$ cat config.mk
export PLATFORM = ihp-sg13g2
export DESIGN_NAME = memory_array
export DESIGN_NICKNAME = d
export VERILOG_FILES = /design/src/rtl/memory_array_pkg.sv /design/src/rtl/memory_word.sv /design/src/rtl/memory_array.sv
export SDC_FILE = /design/constraint.sdc
export NUM_CORES = 1
export LEC_CHECK = 0
export BUFFER_PORTS_ARGS = -buffer_cell sg13g2_buf_2
export CAP_MARGIN = 40
export CORE_MARGIN = 20
export CORE_UTILIZATION = 55
export DETAILED_ROUTE_END_ITERATION = 12
export PLACE_DENSITY = 0.75
export RECOVER_POWER = 100
export SYNTH_ARGS = -nofsm -noshare
export SYNTH_HDL_FRONTEND = slang
export SYNTH_SLANG_ARGS = --single-unit
$ cat constraint.sdc
create_clock -name clk -period 1.57 [get_ports clk]
set_input_delay 0 -clock clk [delete_from_list [all_inputs] [get_ports clk]]
set_output_delay 0 -clock clk [all_outputs]
set_load 0.02 [all_outputs]
$ cat src/rtl/memory_array_pkg.sv
// Shared types and constants for the memory_array macro.
package memory_array_pkg;

  // INIT sweeps zeros into every word; IDLE serves accesses.
  typedef enum logic {
    INIT = 1'b0,
    IDLE = 1'b1
  } state_e;

  // Encoding of the rw mode bit, inherited from the single-bit cell.
  localparam logic RW_READ  = 1'b0;
  localparam logic RW_WRITE = 1'b1;

endpackage

$ cat src/rtl/memory_word.sv
// One storage row of the array: a WIDTH-bit register with write enable.
// Rows carry no reset; the clear sweep is what gives them a known value.
module memory_word #(
  parameter int WIDTH = 8
) (
  input  logic             clk,
  input  logic             we,
  input  logic [WIDTH-1:0] d,
  output logic [WIDTH-1:0] q
);

  logic [WIDTH-1:0] word_d;
  logic [WIDTH-1:0] word_q;

  // Hold the current word unless this row is being written.
  always_comb begin
    word_d = word_q;
    if (we) begin
      word_d = d;
    end
  end

  // Storage register.
  always_ff @(posedge clk) begin
    word_q <= word_d;
  end

  assign q = word_q;

endmodule

$ cat src/rtl/memory_array.sv
// Word-addressed storage macro with a registered read path and a
// hardware clear sweep after reset or on a clr pulse.
//
// state | meaning
// ------+-----------------------------------------------------------
// INIT  | clear sweep: zero word cnt each cycle, busy=1, no accesses
// IDLE  | serve reads/writes; clr restarts the sweep from word 0
module memory_array
  import memory_array_pkg::*;
#(
  parameter  int WIDTH = 8,
  parameter  int DEPTH = 16,
  localparam int AW    = $clog2(DEPTH)
) (
  input  logic             clk,
  input  logic             rst_n,
  input  logic             sel,
  input  logic             rw,
  input  logic [AW-1:0]    addr,
  input  logic [WIDTH-1:0] in,
  input  logic             clr,
  output logic [WIDTH-1:0] out,
  output logic             out_valid,
  output logic             busy
);

  state_e           state_q, state_d;
  logic [AW-1:0]    cnt_q, cnt_d;
  logic [WIDTH-1:0] out_q, out_d;
  logic             out_valid_q, out_valid_d;

  logic [DEPTH-1:0] dec;
  logic [DEPTH-1:0] we;
  logic [WIDTH-1:0] wdata;
  logic [WIDTH-1:0] rdata;
  logic [WIDTH-1:0] word_q [DEPTH];
  logic             addr_hit;
  logic             acc_write;
  logic             acc_read;
  logic             sweep_last;

  // One-hot address decode; an address past the last word hits nothing.
  always_comb begin
    dec = '0;
    for (int i = 0; i < DEPTH; i++) begin
      dec[i] = (addr == AW'(i));
    end
  end

  assign addr_hit = |dec;

  // AND-OR read mux; yields zero when the address is out of range.
  always_comb begin
    rdata = '0;
    for (int i = 0; i < DEPTH; i++) begin
      rdata = rdata | (word_q[i] & {WIDTH{dec[i]}});
    end
  end

  // clr takes priority over any access requested in the same cycle.
  assign acc_write  = (state_q == IDLE) && sel && !clr && (rw == RW_WRITE);
  assign acc_read   = (state_q == IDLE) && sel && !clr && (rw == RW_READ);
  assign sweep_last = (cnt_q == AW'(DEPTH - 1));

  // State, sweep counter and output registers.
  always_ff @(posedge clk or negedge rst_n) begin
    if (!rst_n) begin
      state_q     <= INIT;
      cnt_q       <= '0;
      out_q       <= '0;
      out_valid_q <= 1'b0;
    end else begin
      state_q     <= state_d;
      cnt_q       <= cnt_d;
      out_q       <= out_d;
      out_valid_q <= out_valid_d;
    end
  end

  // Next state: sweep to the last word, then idle until clr.
  always_comb begin
    state_d = state_q;
    cnt_d   = cnt_q;
    case (state_q)
      INIT: begin
        if (sweep_last) begin
          state_d = IDLE;
          cnt_d   = '0;
        end else begin
          cnt_d = cnt_q + 1'b1;
        end
      end
      IDLE: begin
        if (clr) begin
          state_d = INIT;
          cnt_d   = '0;
        end
      end
      default: begin
        state_d = INIT;
        cnt_d   = '0;
      end
    endcase
  end

  // Outputs: row write enables, write data and the next read register value.
  always_comb begin
    we          = '0;
    wdata       = in;
    out_d       = '0;
    out_valid_d = 1'b0;
    if (state_q == INIT) begin
      wdata = '0;
      for (int i = 0; i < DEPTH; i++) begin
        we[i] = (cnt_q == AW'(i));
      end
    end else if (acc_write) begin
      we = dec;
    end
    if (acc_read) begin
      out_valid_d = 1'b1;
      out_d       = addr_hit ? rdata : '0;
    end
  end

  for (genvar g = 0; g < DEPTH; g++) begin : g_row
    memory_word #(.WIDTH(WIDTH)) u_word (
      .clk (clk),
      .we  (we[g]),
      .d   (wdata),
      .q   (word_q[g])
    );
  end

  assign out       = out_q;
  assign out_valid = out_valid_q;
  assign busy      = (state_q == INIT);

endmodule

==> results of run 1 <==
-- flip-flops by register name (all words and copies together) (netlist names) --
name / flops
state_q: 1
g_row.u_word.q: 128
out_valid: 1
cnt_q: 4
out: 8
-- through the flow --
step / total power [uW] / instance area, um^2 / instances / utilization [%] / worst slack, ns
6_report: 13500 / 15400 / 827 / 69.2 / 0.0737
5_1_grt: 14000 / 15400 / 827 / 69.2 / 0.0117
4_1_cts: 13500 / 15400 / 827 / 69.3 / 0.0745
3_5_place_dp: 9160 / 13600 / 752 / 61.4 / 0.106
3_3_place_gp: 9080 / 13600 / 752 / 61.4 / 0.165
2_1_floorplan: 8590 / 13500 / 718 / - / 0.401
-- final cells by class --
type / instances / share of cell area, %
flip-flops and latches: 142 / 45.2
inverters: 13 / 0.460
multi-input cells: 376 / 32.0
repair buffers: 105 / 5.96
clock inverters: 14 / 0.496
clock buffers: 49 / 9.78
tie cells: 128 / 6.04
-- per-layer routing --
| layer | vias to the layer above | part of all wire, % | track usage (%) |
|---|---|---|---|
| Metal1 | 2533 | - | - |
| Metal2 | 2427 | 51 | 24.1 |
| Metal3 | 224 | 43 | 15.2 |
| Metal4 | 4 | 6.3 | 0.742 |
| Metal5 | - | 0.039 | 0 |
-- power groups by stage --
stage               registers, uW  clock network, uW  logic [uW]
floorplan                    6780                  0        1810
global placement             6980                  0        2100
detailed placement           7010                  0        2160
CTS                          6970               4380        2190
global route                 7050               4580        2380
finish                       6960               4370        2200
-- cells by family after synthesis --
family / after synthesis / synth area share, %
flip-flops: 142 / 55.4
AND/OR/NAND/NOR: 126 / 8.90
other: 1 / 0.0578
XOR/XNOR: 2 / 0.231
multiplexers: 154 / 22.6
AO/OA/AOI/OAI: 94 / 7.53
buffers and inverters: 72 / 5.33
-- repair_timing --
action                                 4_1_cts  5_1_grt
endpoints found under the hold margin       35        0
hold buffers                                12        0
setup endpoints to repair                    0        2
resized for setup                            0        1
setup buffers                                0        0
-- Yosys cell counts --
cell / count
mux2_1: 152
nor2_1: 25
tiehi: 1
and2_2: 4
nor4_1: 6
nand3_1: 20
a21o_1: 2
and3_1: 2
nand2b_1: 2
mux4_1: 2
xnor2_1: 2
dfrbpq_1: 142
and2_1: 23
nand2_1: 17
a22oi_1: 36
buf_8: 2
buf_2: 16
nor2b_2: 2
nand4_1: 2
nor2b_1: 16
a21oi_1: 29
nor3_1: 3
nor3_2: 1
inv_1: 13
or2_1: 1
or3_1: 1
a221oi_1: 4
buf_4: 15
nand3b_1: 1
o21ai_1: 23
buf_1: 26
-- worst paths after layout --
path | end
worst min-delay path | g_row[0].u_word.q[1]
max in group asynchronous | out[4]
worst max register to register | g_row[0].u_word.q[4]
worst min register to register | g_row[14].u_word.q[0]
worst max-delay path | g_row[0].u_word.q[4]
min in group asynchronous | out[1]
-- critical path: stages (launching register included) --
cell      delay [ns]
dfrbpq_1        0.23
nor2b_2         0.19
and3_1          0.25
and2_1          0.17
a22oi_1         0.08
buf_1           0.25
mux2_1          0.19
==> run summary, run 1 <==
Final setup viols: 0
n_taps: 0
routability cong.: 0.527
Synth top area share: 55.4%
Num CTS Buffers: 49
drt via density: 6.27
reg2reg setup slack: 0.07 ns
total gr overflow: 0
R2R depth: 6
final wirelength: 25.6 mm
share of cells above drive strength 1: 9.07%
first-pass GRT wire length: 39.0 mm
fmax: 668 MHz
Clock Tree Buf Depth: 3
hold depth: 3
standard-cell row count: 39
Total Neg Setup Slack: 0 ns
register area share after synthesis: 55.4%
maxcap violations: 0
Metal2 Wirelength: 12.9 mm
largest net degree at the start of global routing: 17
clock latency on the worst-skew pair: 0.37 ns
CTS tree: done
vias in the first global route: 5377
CP arrival: 1.75 ns
Storage cell area: 6960 um^2
Routed Metal3 length: 11.0 mm
Clock power frac: 32.3%
# diodes: 0
Iter 0 DRT Violations: 307
Mean Syn Cell Area: 21.3 um^2
commonest non-fill, non-tap cell in the layout: mux2_1
max-fanout violation count: 1
Final Skew: 0.00899 ns
share of power burned in registers: 51.4%
PD cells: 881 nW/um^2
Reg clk slew, reported paths: 0.03 ns
crit path time final: 1.50 ns
IR drop worst, VDD: 12800 uV
CP Class: flip-flop to flip-flop
final max-slew violation count: 0
failing checks: fanout limit
Metal4 wire length: 1.61 mm
Worst Hold Margin: 0.0264 ns
hold path startpoint: in[1]
critical path required time: 1.82 ns
cell taking the most area after synthesis: dfrbpq_1
H-tree Lvls: 5
Total GRT Usage: 9.73%
Leak: 0.542 uW
status: complete, but fails checks
synth top area cells: dfrbpq_1 55%, mux2_1 22%, a22oi_1 3.1%, a21oi_1 2.1%, buf_4 1.7%
RSZ-0062 raised after global routing: false
Hold Vio Cnt, Final: 0
Worst slew margin: 82.0%
Final Cycle Share: 95.3%
antenna violations before repair: 0
Netlist cell types: 31
area delta synth->final: 22.4%
# IOs: 27
multi-input logic area: 4920 um^2
cell count after synthesis: 591
Num Clock Sinks: 142
Gate power share: 16.3%
DR WL/cell: 30.9 um
switching part of the total: 20.6%
Routed Antenna Nets: 0
DRC Markers: 0
internal power: 10800 uW
die footprint: 36500 um^2
Post-Synthesis Cell Area: 12600 um^2
reg-to-reg startpoint: state_q
Final #Nets: 832
#FFs+latches synth: 142
IO Port Bufs: 26
Max FO, Critical Path: 8
Worst Setup End Kind: flip-flop
most frequent cells in the layout: 152 x mux2_1, 142 x dfrbpq_1, 128 x tiehi
startpoint types: flip-flop
Initial Utilization: 56.5%
Vias: 5188
core area: 22200 um^2
DP HPWL: 18.8 mm
Detailed Routing Iterations Pass 1: 5
clk root buf: buf_8
Filler Cell Count: 967
die extent in y: 191 um
Min-Delay Path Class: primary input to flip-flop
Least-Margin Pin Slew: 0.452 ns
CP Launch Point: state_q
Die X: 191 um
Synthesis Warnings: 1
Psw: 2780 uW
No activity file was read; power rests on OpenSTA's default activity.
==> run 2: changes to the inputs <==
--- a/config.mk
+++ b/config.mk
@@ -8,9 +8,9 @@
 export BUFFER_PORTS_ARGS = -buffer_cell sg13g2_buf_2
 export CAP_MARGIN = 40
 export CORE_MARGIN = 20
-export CORE_UTILIZATION = 55
+export CORE_UTILIZATION = 61
 export DETAILED_ROUTE_END_ITERATION = 12
-export PLACE_DENSITY = 0.75
+export PLACE_DENSITY = 0.82
 export RECOVER_POWER = 100
 export SYNTH_ARGS = -nofsm -noshare
 export SYNTH_HDL_FRONTEND = slang
==> run summary, run 2 (synthesis gave the netlist of run 1 again) <==
core area: 20000 um^2 (was 22200 um^2)
Metal2 Wirelength: 13.2 mm (was 12.9 mm)
Vias: 5346 (was 5188)
Num CTS Buffers: 49 (unchanged)
startpoint types: flip-flop (unchanged)
Min-Delay Path Class: primary input to flip-flop (unchanged)
WHS Endpoint: g_row[0].u_word.q[0] (was g_row[0].u_word.q[1])
fmax: 664 MHz (was 668 MHz)
first-pass GRT wire length: 40.4 mm (was 39.0 mm)
n_taps: 0 (unchanged)
Worst Hold Margin: 0.0398 ns (was 0.0264 ns)
routability cong.: 0.519 (was 0.527)
DR top layer: Metal5 (unchanged)
CTS tree: done (unchanged)
share of cells above drive strength 1: 9.43% (was 9.07%)
PD cells: 883 nW/um^2 (was 881 nW/um^2)
Final Cycle Share: 95.9% (was 95.3%)
total gr overflow: 0 (unchanged)
Final Skew: 0.00830 ns (was 0.00899 ns)
Final #Nets: 832 (unchanged)
Total GRT Usage: 10.8% (was 9.73%)
Metal4 wire length: 2.33 mm (was 1.61 mm)
reg2reg setup slack: 0.06 ns (was 0.07 ns)
Iter 0 DRT Violations: 318 (was 307)
Worst Setup End Kind: flip-flop (unchanged)
max-fanout violation count: 1 (unchanged)
Worst slew margin: 80.7% (was 82.0%)
antenna violations before repair: 0 (unchanged)
reg-to-reg startpoint: state_q (unchanged)
Routed Antenna Nets: 0 (unchanged)
status: complete, but fails checks (unchanged)
# diodes: 0 (unchanged)
hold path startpoint: in[0] (was in[1])
DP Cell Count: 755 (was 752)
CP arrival: 1.75 ns (about the same)
clk root buf: buf_8 (unchanged)
Leak: 0.416 uW (was 0.542 uW)
critical path required time: 1.82 ns (about the same)
# IOs: 27 (unchanged)
IO Port Bufs: 26 (unchanged)
DP HPWL: 19.1 mm (was 18.8 mm)
clock latency on the worst-skew pair: 0.37 ns (about the same)
Filler Cell Count: 735 (was 967)
failing checks: fanout limit (unchanged)
max reg flops: 128 (unchanged)
die footprint: 33700 um^2 (was 36500 um^2)
IR drop worst, VDD: 20000 uV (was 12800 uV)
DR WL/cell: 32.2 um (was 30.9 um)
drt via density: 6.46 (was 6.27)
hold depth: 3 (unchanged)
largest net degree at the start of global routing: 17 (unchanged)
DRC Markers: 0 (unchanged)
crit path time final: 1.51 ns (was 1.50 ns)
final wirelength: 26.7 mm (was 25.6 mm)
Total Neg Setup Slack: 0 ns (unchanged)
most frequent cells in the layout: 152 x mux2_1, 142 x dfrbpq_1, 128 x tiehi (unchanged)
RSZ-0062 raised after global routing: false (unchanged)
H-tree Lvls: 5 (unchanged)
Post-CTS Setup Inserts: 0 (unchanged)
Least-Margin Pin Slew: 0.484 ns (was 0.452 ns)
area delta synth->final: 22.2% (was 22.4%)
standard-cell row count: 37 (was 39)
Reg clk slew, reported paths: 0.03 ns (about the same)
Final Util: 76.7% (was 69.2%)
Num Clock Sinks: 142 (unchanged)
commonest non-fill, non-tap cell in the layout: mux2_1 (unchanged)
maxcap violations: 0 (unchanged)
Final setup viols: 0 (unchanged)
Initial Utilization: 62.8% (was 56.5%)
R2R depth: 6 (unchanged)
Clock Tree Buf Depth: 3 (unchanged)
vias in the first global route: 5453 (was 5377)
CP Class: flip-flop to flip-flop (unchanged)
final max-slew violation count: 0 (unchanged)
Detailed Routing Iterations Pass 1: 5 (unchanged)
worst r2r dst: g_row[7].u_word.q[5] (was g_row[0].u_word.q[4])
fin cells: 827 (unchanged)
Routed Metal3 length: 11.1 mm (was 11.0 mm)
Max FO, Critical Path: 8 (unchanged)
Hold Vio Cnt, Final: 0 (unchanged)
Die X: 184 um (was 191 um)
Tot Pwr: 13500 uW (about the same)
die extent in y: 184 um (was 191 um)
-- run 2: cell types whose count changed in the layout (fill, tap and decap cells not counted) --
cell and delta:
and2_1 -2, buf_4 -1, buf_2 +2, buf_1 +2, dlygate4sd3_1 -3, and2_2 +2
-- run 2: worst max path at each step --
stage	slack, ns	from	cells after the start	to
detailed placement	0.12	addr[0]	6	g_row[1].u_word.q[6]
CTS	0.09	state_q	6	g_row[14].u_word.q[3]
floorplan	0.40	state_q	8	g_row[13].u_word.q[0]
global placement	0.11	addr[0]	6	g_row[1].u_word.q[0]
finish	0.06	state_q	6	g_row[7].u_word.q[5]
global route	0.004	state_q	6	g_row[13].u_word.q[4]
-- run 2: repair_timing --
item / 4_1_cts / 5_1_grt
endpoints found under the hold margin: 21 / 0
setup endpoints to repair: 0 / 3
resized for setup: 0 / 2
hold buffers: 9 / 0
-- run 2: final cells by class --
type                    instances  area (um^2)  share of cell area, %
multi-input cells             376         4930                   32.1
repair buffers                105          885                   5.77
inverters                      13         70.8                  0.461
flip-flops and latches        142         6960                   45.3
clock inverters                14         76.2                  0.497
tie cells                     128          929                   6.05
clock buffers                  49         1500                   9.80
-- run 2: routing by layer --
metal | vias to the layer above | track usage (%)
Metal5 | - | 0
Metal4 | 6 | 1.38
Metal1 | 2548 | -
Metal3 | 284 | 16.1
Metal2 | 2508 | 27.4
-- run 2: through the flow --
stage	setup WS (ns)	instance area, um^2
global route	0.00404	15300
floorplan	0.401	13500
detailed placement	0.123	13700
CTS	0.0913	15400
finish	0.0646	15300
global placement	0.106	13700
-- run 2: power by group --
group	switching, uW	internal (uW)
combinational	1030	1200
clock	1300	3040
sequential	471	6510
total	2800	10700
-- run 2: critical path: stages (launching register included) --
cell	delay (ns)
dfrbpq_1	0.22
nor2b_2	0.19
and3_1	0.27
and2_2	0.18
a21oi_1	0.17
buf_1	0.20
mux2_1	0.17
==> run 3: changes to the inputs <==
--- a/config.mk
+++ b/config.mk
@@ -5,13 +5,13 @@
 export SDC_FILE = /design/constraint.sdc
 export NUM_CORES = 1
 export LEC_CHECK = 0
-export BUFFER_PORTS_ARGS = -buffer_cell sg13g2_buf_2
 export CAP_MARGIN = 40
 export CORE_MARGIN = 20
-export CORE_UTILIZATION = 61
+export CORE_UTILIZATION = 60
 export DETAILED_ROUTE_END_ITERATION = 12
-export PLACE_DENSITY = 0.82
-export RECOVER_POWER = 100
+export DONT_BUFFER_PORTS = 1
+export PLACE_DENSITY = 0.79
+export RECOVER_POWER = 50
 export SYNTH_ARGS = -nofsm -noshare
 export SYNTH_HDL_FRONTEND = slang
 export SYNTH_SLANG_ARGS = --single-unit
==> run summary, run 3 (synthesis gave the netlist of run 1 again) <==
status: complete, but fails checks (unchanged)
failing checks: hold timing, fanout limit (was fanout limit)
standard-cell row count: 37 (unchanged)
Least-Margin Pin Slew: 0.487 ns (was 0.484 ns)
Final Skew: 0.00973 ns (was 0.00830 ns)
Tot Pwr: 13500 uW (about the same)
max-fanout violation count: 1 (unchanged)
Routed Antenna Nets: 0 (unchanged)
Leak: 0.433 uW (was 0.416 uW)
Clock Tree Buf Depth: 3 (unchanged)
critical path required time: 1.81 ns (was 1.82 ns)
DP HPWL: 17.4 mm (was 19.1 mm)
maxcap violations: 0 (unchanged)
Final setup viols: 0 (unchanged)
Detailed Routing Iterations Pass 1: 4 (was 5)
Reg clk slew, reported paths: 0.03 ns (about the same)
Final #Nets: 808 (was 832)
routability cong.: 0.465 (was 0.519)
Vias: 5246 (was 5346)
# IOs: 27 (unchanged)
startpoint types: primary input (was flip-flop)
fin cells: 803 (was 827)
cts repair resizes: 0 (unchanged)
Worst Setup End Kind: flip-flop (unchanged)
H-tree Lvls: 5 (unchanged)
Die X: 185 um (was 184 um)
DR top layer: Metal5 (unchanged)
die extent in y: 185 um (was 184 um)
share of cells above drive strength 1: 6.60% (was 9.43%)
Max FO, Critical Path: 37 (was 8)
Initial Utilization: 62.2% (was 62.8%)
CTS tree: done (unchanged)
CP arrival: 1.77 ns (was 1.75 ns)
total gr overflow: 0 (unchanged)
n_taps: 0 (unchanged)
antenna violations before repair: 0 (unchanged)
CP Class: primary input to flip-flop (was flip-flop to flip-flop)
vias in the first global route: 5422 (was 5453)
DRC Markers: 0 (unchanged)
Final Cycle Share: 97.5% (was 95.9%)
PD cells: 886 nW/um^2 (was 883 nW/um^2)
Hold Vio Cnt, Final: 1 (was 0)
drt via density: 6.53 (was 6.46)
DP Cell Count: 705 (was 755)
Iter 0 DRT Violations: 433 (was 318)
Min-Delay Path Class: primary input to flip-flop (unchanged)
clock latency on the worst-skew pair: 0.37 ns (about the same)
Filler Cell Count: 758 (was 735)
DR WL/cell: 33.9 um (was 32.2 um)
Worst slew margin: 80.6% (was 80.7%)
IR drop worst, VDD: 11900 uV (was 20000 uV)
Total GRT Usage: 10.8% (about the same)
max reg flops: 128 (unchanged)
Metal4 wire length: 2.26 mm (was 2.33 mm)
Routed Metal3 length: 11.8 mm (was 11.1 mm)
# diodes: 0 (unchanged)
Num CTS Buffers: 49 (unchanged)
crit path time final: 1.53 ns (was 1.51 ns)
most frequent cells in the layout: 152 x mux2_1, 142 x dfrbpq_1, 128 x tiehi (unchanged)
area delta synth->final: 21.8% (was 22.2%)
core area: 20200 um^2 (was 20000 um^2)
final wirelength: 27.2 mm (was 26.7 mm)
Worst Hold Margin: -0.0439 ns (was 0.0398 ns)
clk root buf: buf_8 (unchanged)
Metal2 Wirelength: 13.1 mm (was 13.2 mm)
largest net degree at the start of global routing: 38 (was 17)
hold depth: 3 (unchanged)
R2R depth: 5 (was 6)
die footprint: 34100 um^2 (was 33700 um^2)
IO Port Bufs: 0 (was 26)
Num Clock Sinks: 142 (unchanged)
commonest non-fill, non-tap cell in the layout: mux2_1 (unchanged)
final max-slew violation count: 0 (unchanged)
fmax: 653 MHz (was 664 MHz)
first-pass GRT wire length: 40.6 mm (was 40.4 mm)
==> run 3: cell count changes in the layout (fill, tap and decap cells not counted), sizes merged <==
cell,change
buf,-41
dlygate4sd3,+17
==> run 3: metrics by stage <==
stage / worst slack [ns] / cell area (um^2) / hold WS [ns] / utilization (%) / TNS, ns
CTS: 0.0299 / 15300 / 0.00436 / 75.6 / 0
finish: 0.0387 / 15300 / -0.0439 / 75.7 / 0
global placement: 0.253 / 13200 / 0.105 / 65.5 / 0
detailed placement: 0.194 / 13200 / 0.105 / 65.5 / 0
floorplan: 0.401 / 13500 / 0.0970 / - / 0
global route: -0.0135 / 15300 / 0.0144 / 75.7 / -0.0135
==> run 3: worst paths after layout <==
check / slack (ns) / from / endpoint
max in group asynchronous: 0.85 / rst_n / cnt_q[0]
worst max-delay path: 0.04 / addr[2] / out[4]
worst min register to register: 0.32 / g_row[10].u_word.q[0] / g_row[10].u_word.q[0]
min in group asynchronous: 0.36 / rst_n / out[7]
worst max register to register: 0.09 / state_q / out[3]
worst min-delay path: -0.04 / addr[2] / out[6]
==> run 3: where the power goes <==
group          switching (uW)  internal, uW  total (uW)
combinational            1020          1220        2240
sequential                440          6500        6940
clock                    1320          3040        4370
total                    2780         10800       13500
==> run 3: layout make-up <==
class                   instances  area [um^2]  area share (%)
tie cells                     128          929            6.07
clock buffers                  49         1500            9.83
repair buffers                 81          840            5.49
inverters                      13         70.8           0.463
multi-input cells             376         4920            32.2
clock inverters                14         76.2           0.498
flip-flops and latches        142         6960            45.5
==> run 3: what timing repair did <==
action                                  in CTS  in global routing
hold endpoints to repair                    49                  0
setup buffers                                0                  3
hold buffers                                28                  0
endpoints found under the setup margin       0                  3
==> run 3: worst max-delay path, cell delays in order <==
cell,delay (ns)
dlygate4sd3_1,0.48
nor2b_2,0.11
buf_8,0.11
a22oi_1,0.06
o21ai_1,0.12
dlygate4sd3_1,0.40
o21ai_1,0.05
dlygate4sd3_1,0.38
a21oi_1,0.06
==> run 3: per-layer routing <==
| layer | track usage (%) | up-vias |
|---|---|---|
| Metal2 | 26.4 | 2452 |
| Metal3 | 16.6 | 279 |
| Metal5 | 0 | - |
| Metal4 | 1.58 | 10 |
| Metal1 | - | 2505 |
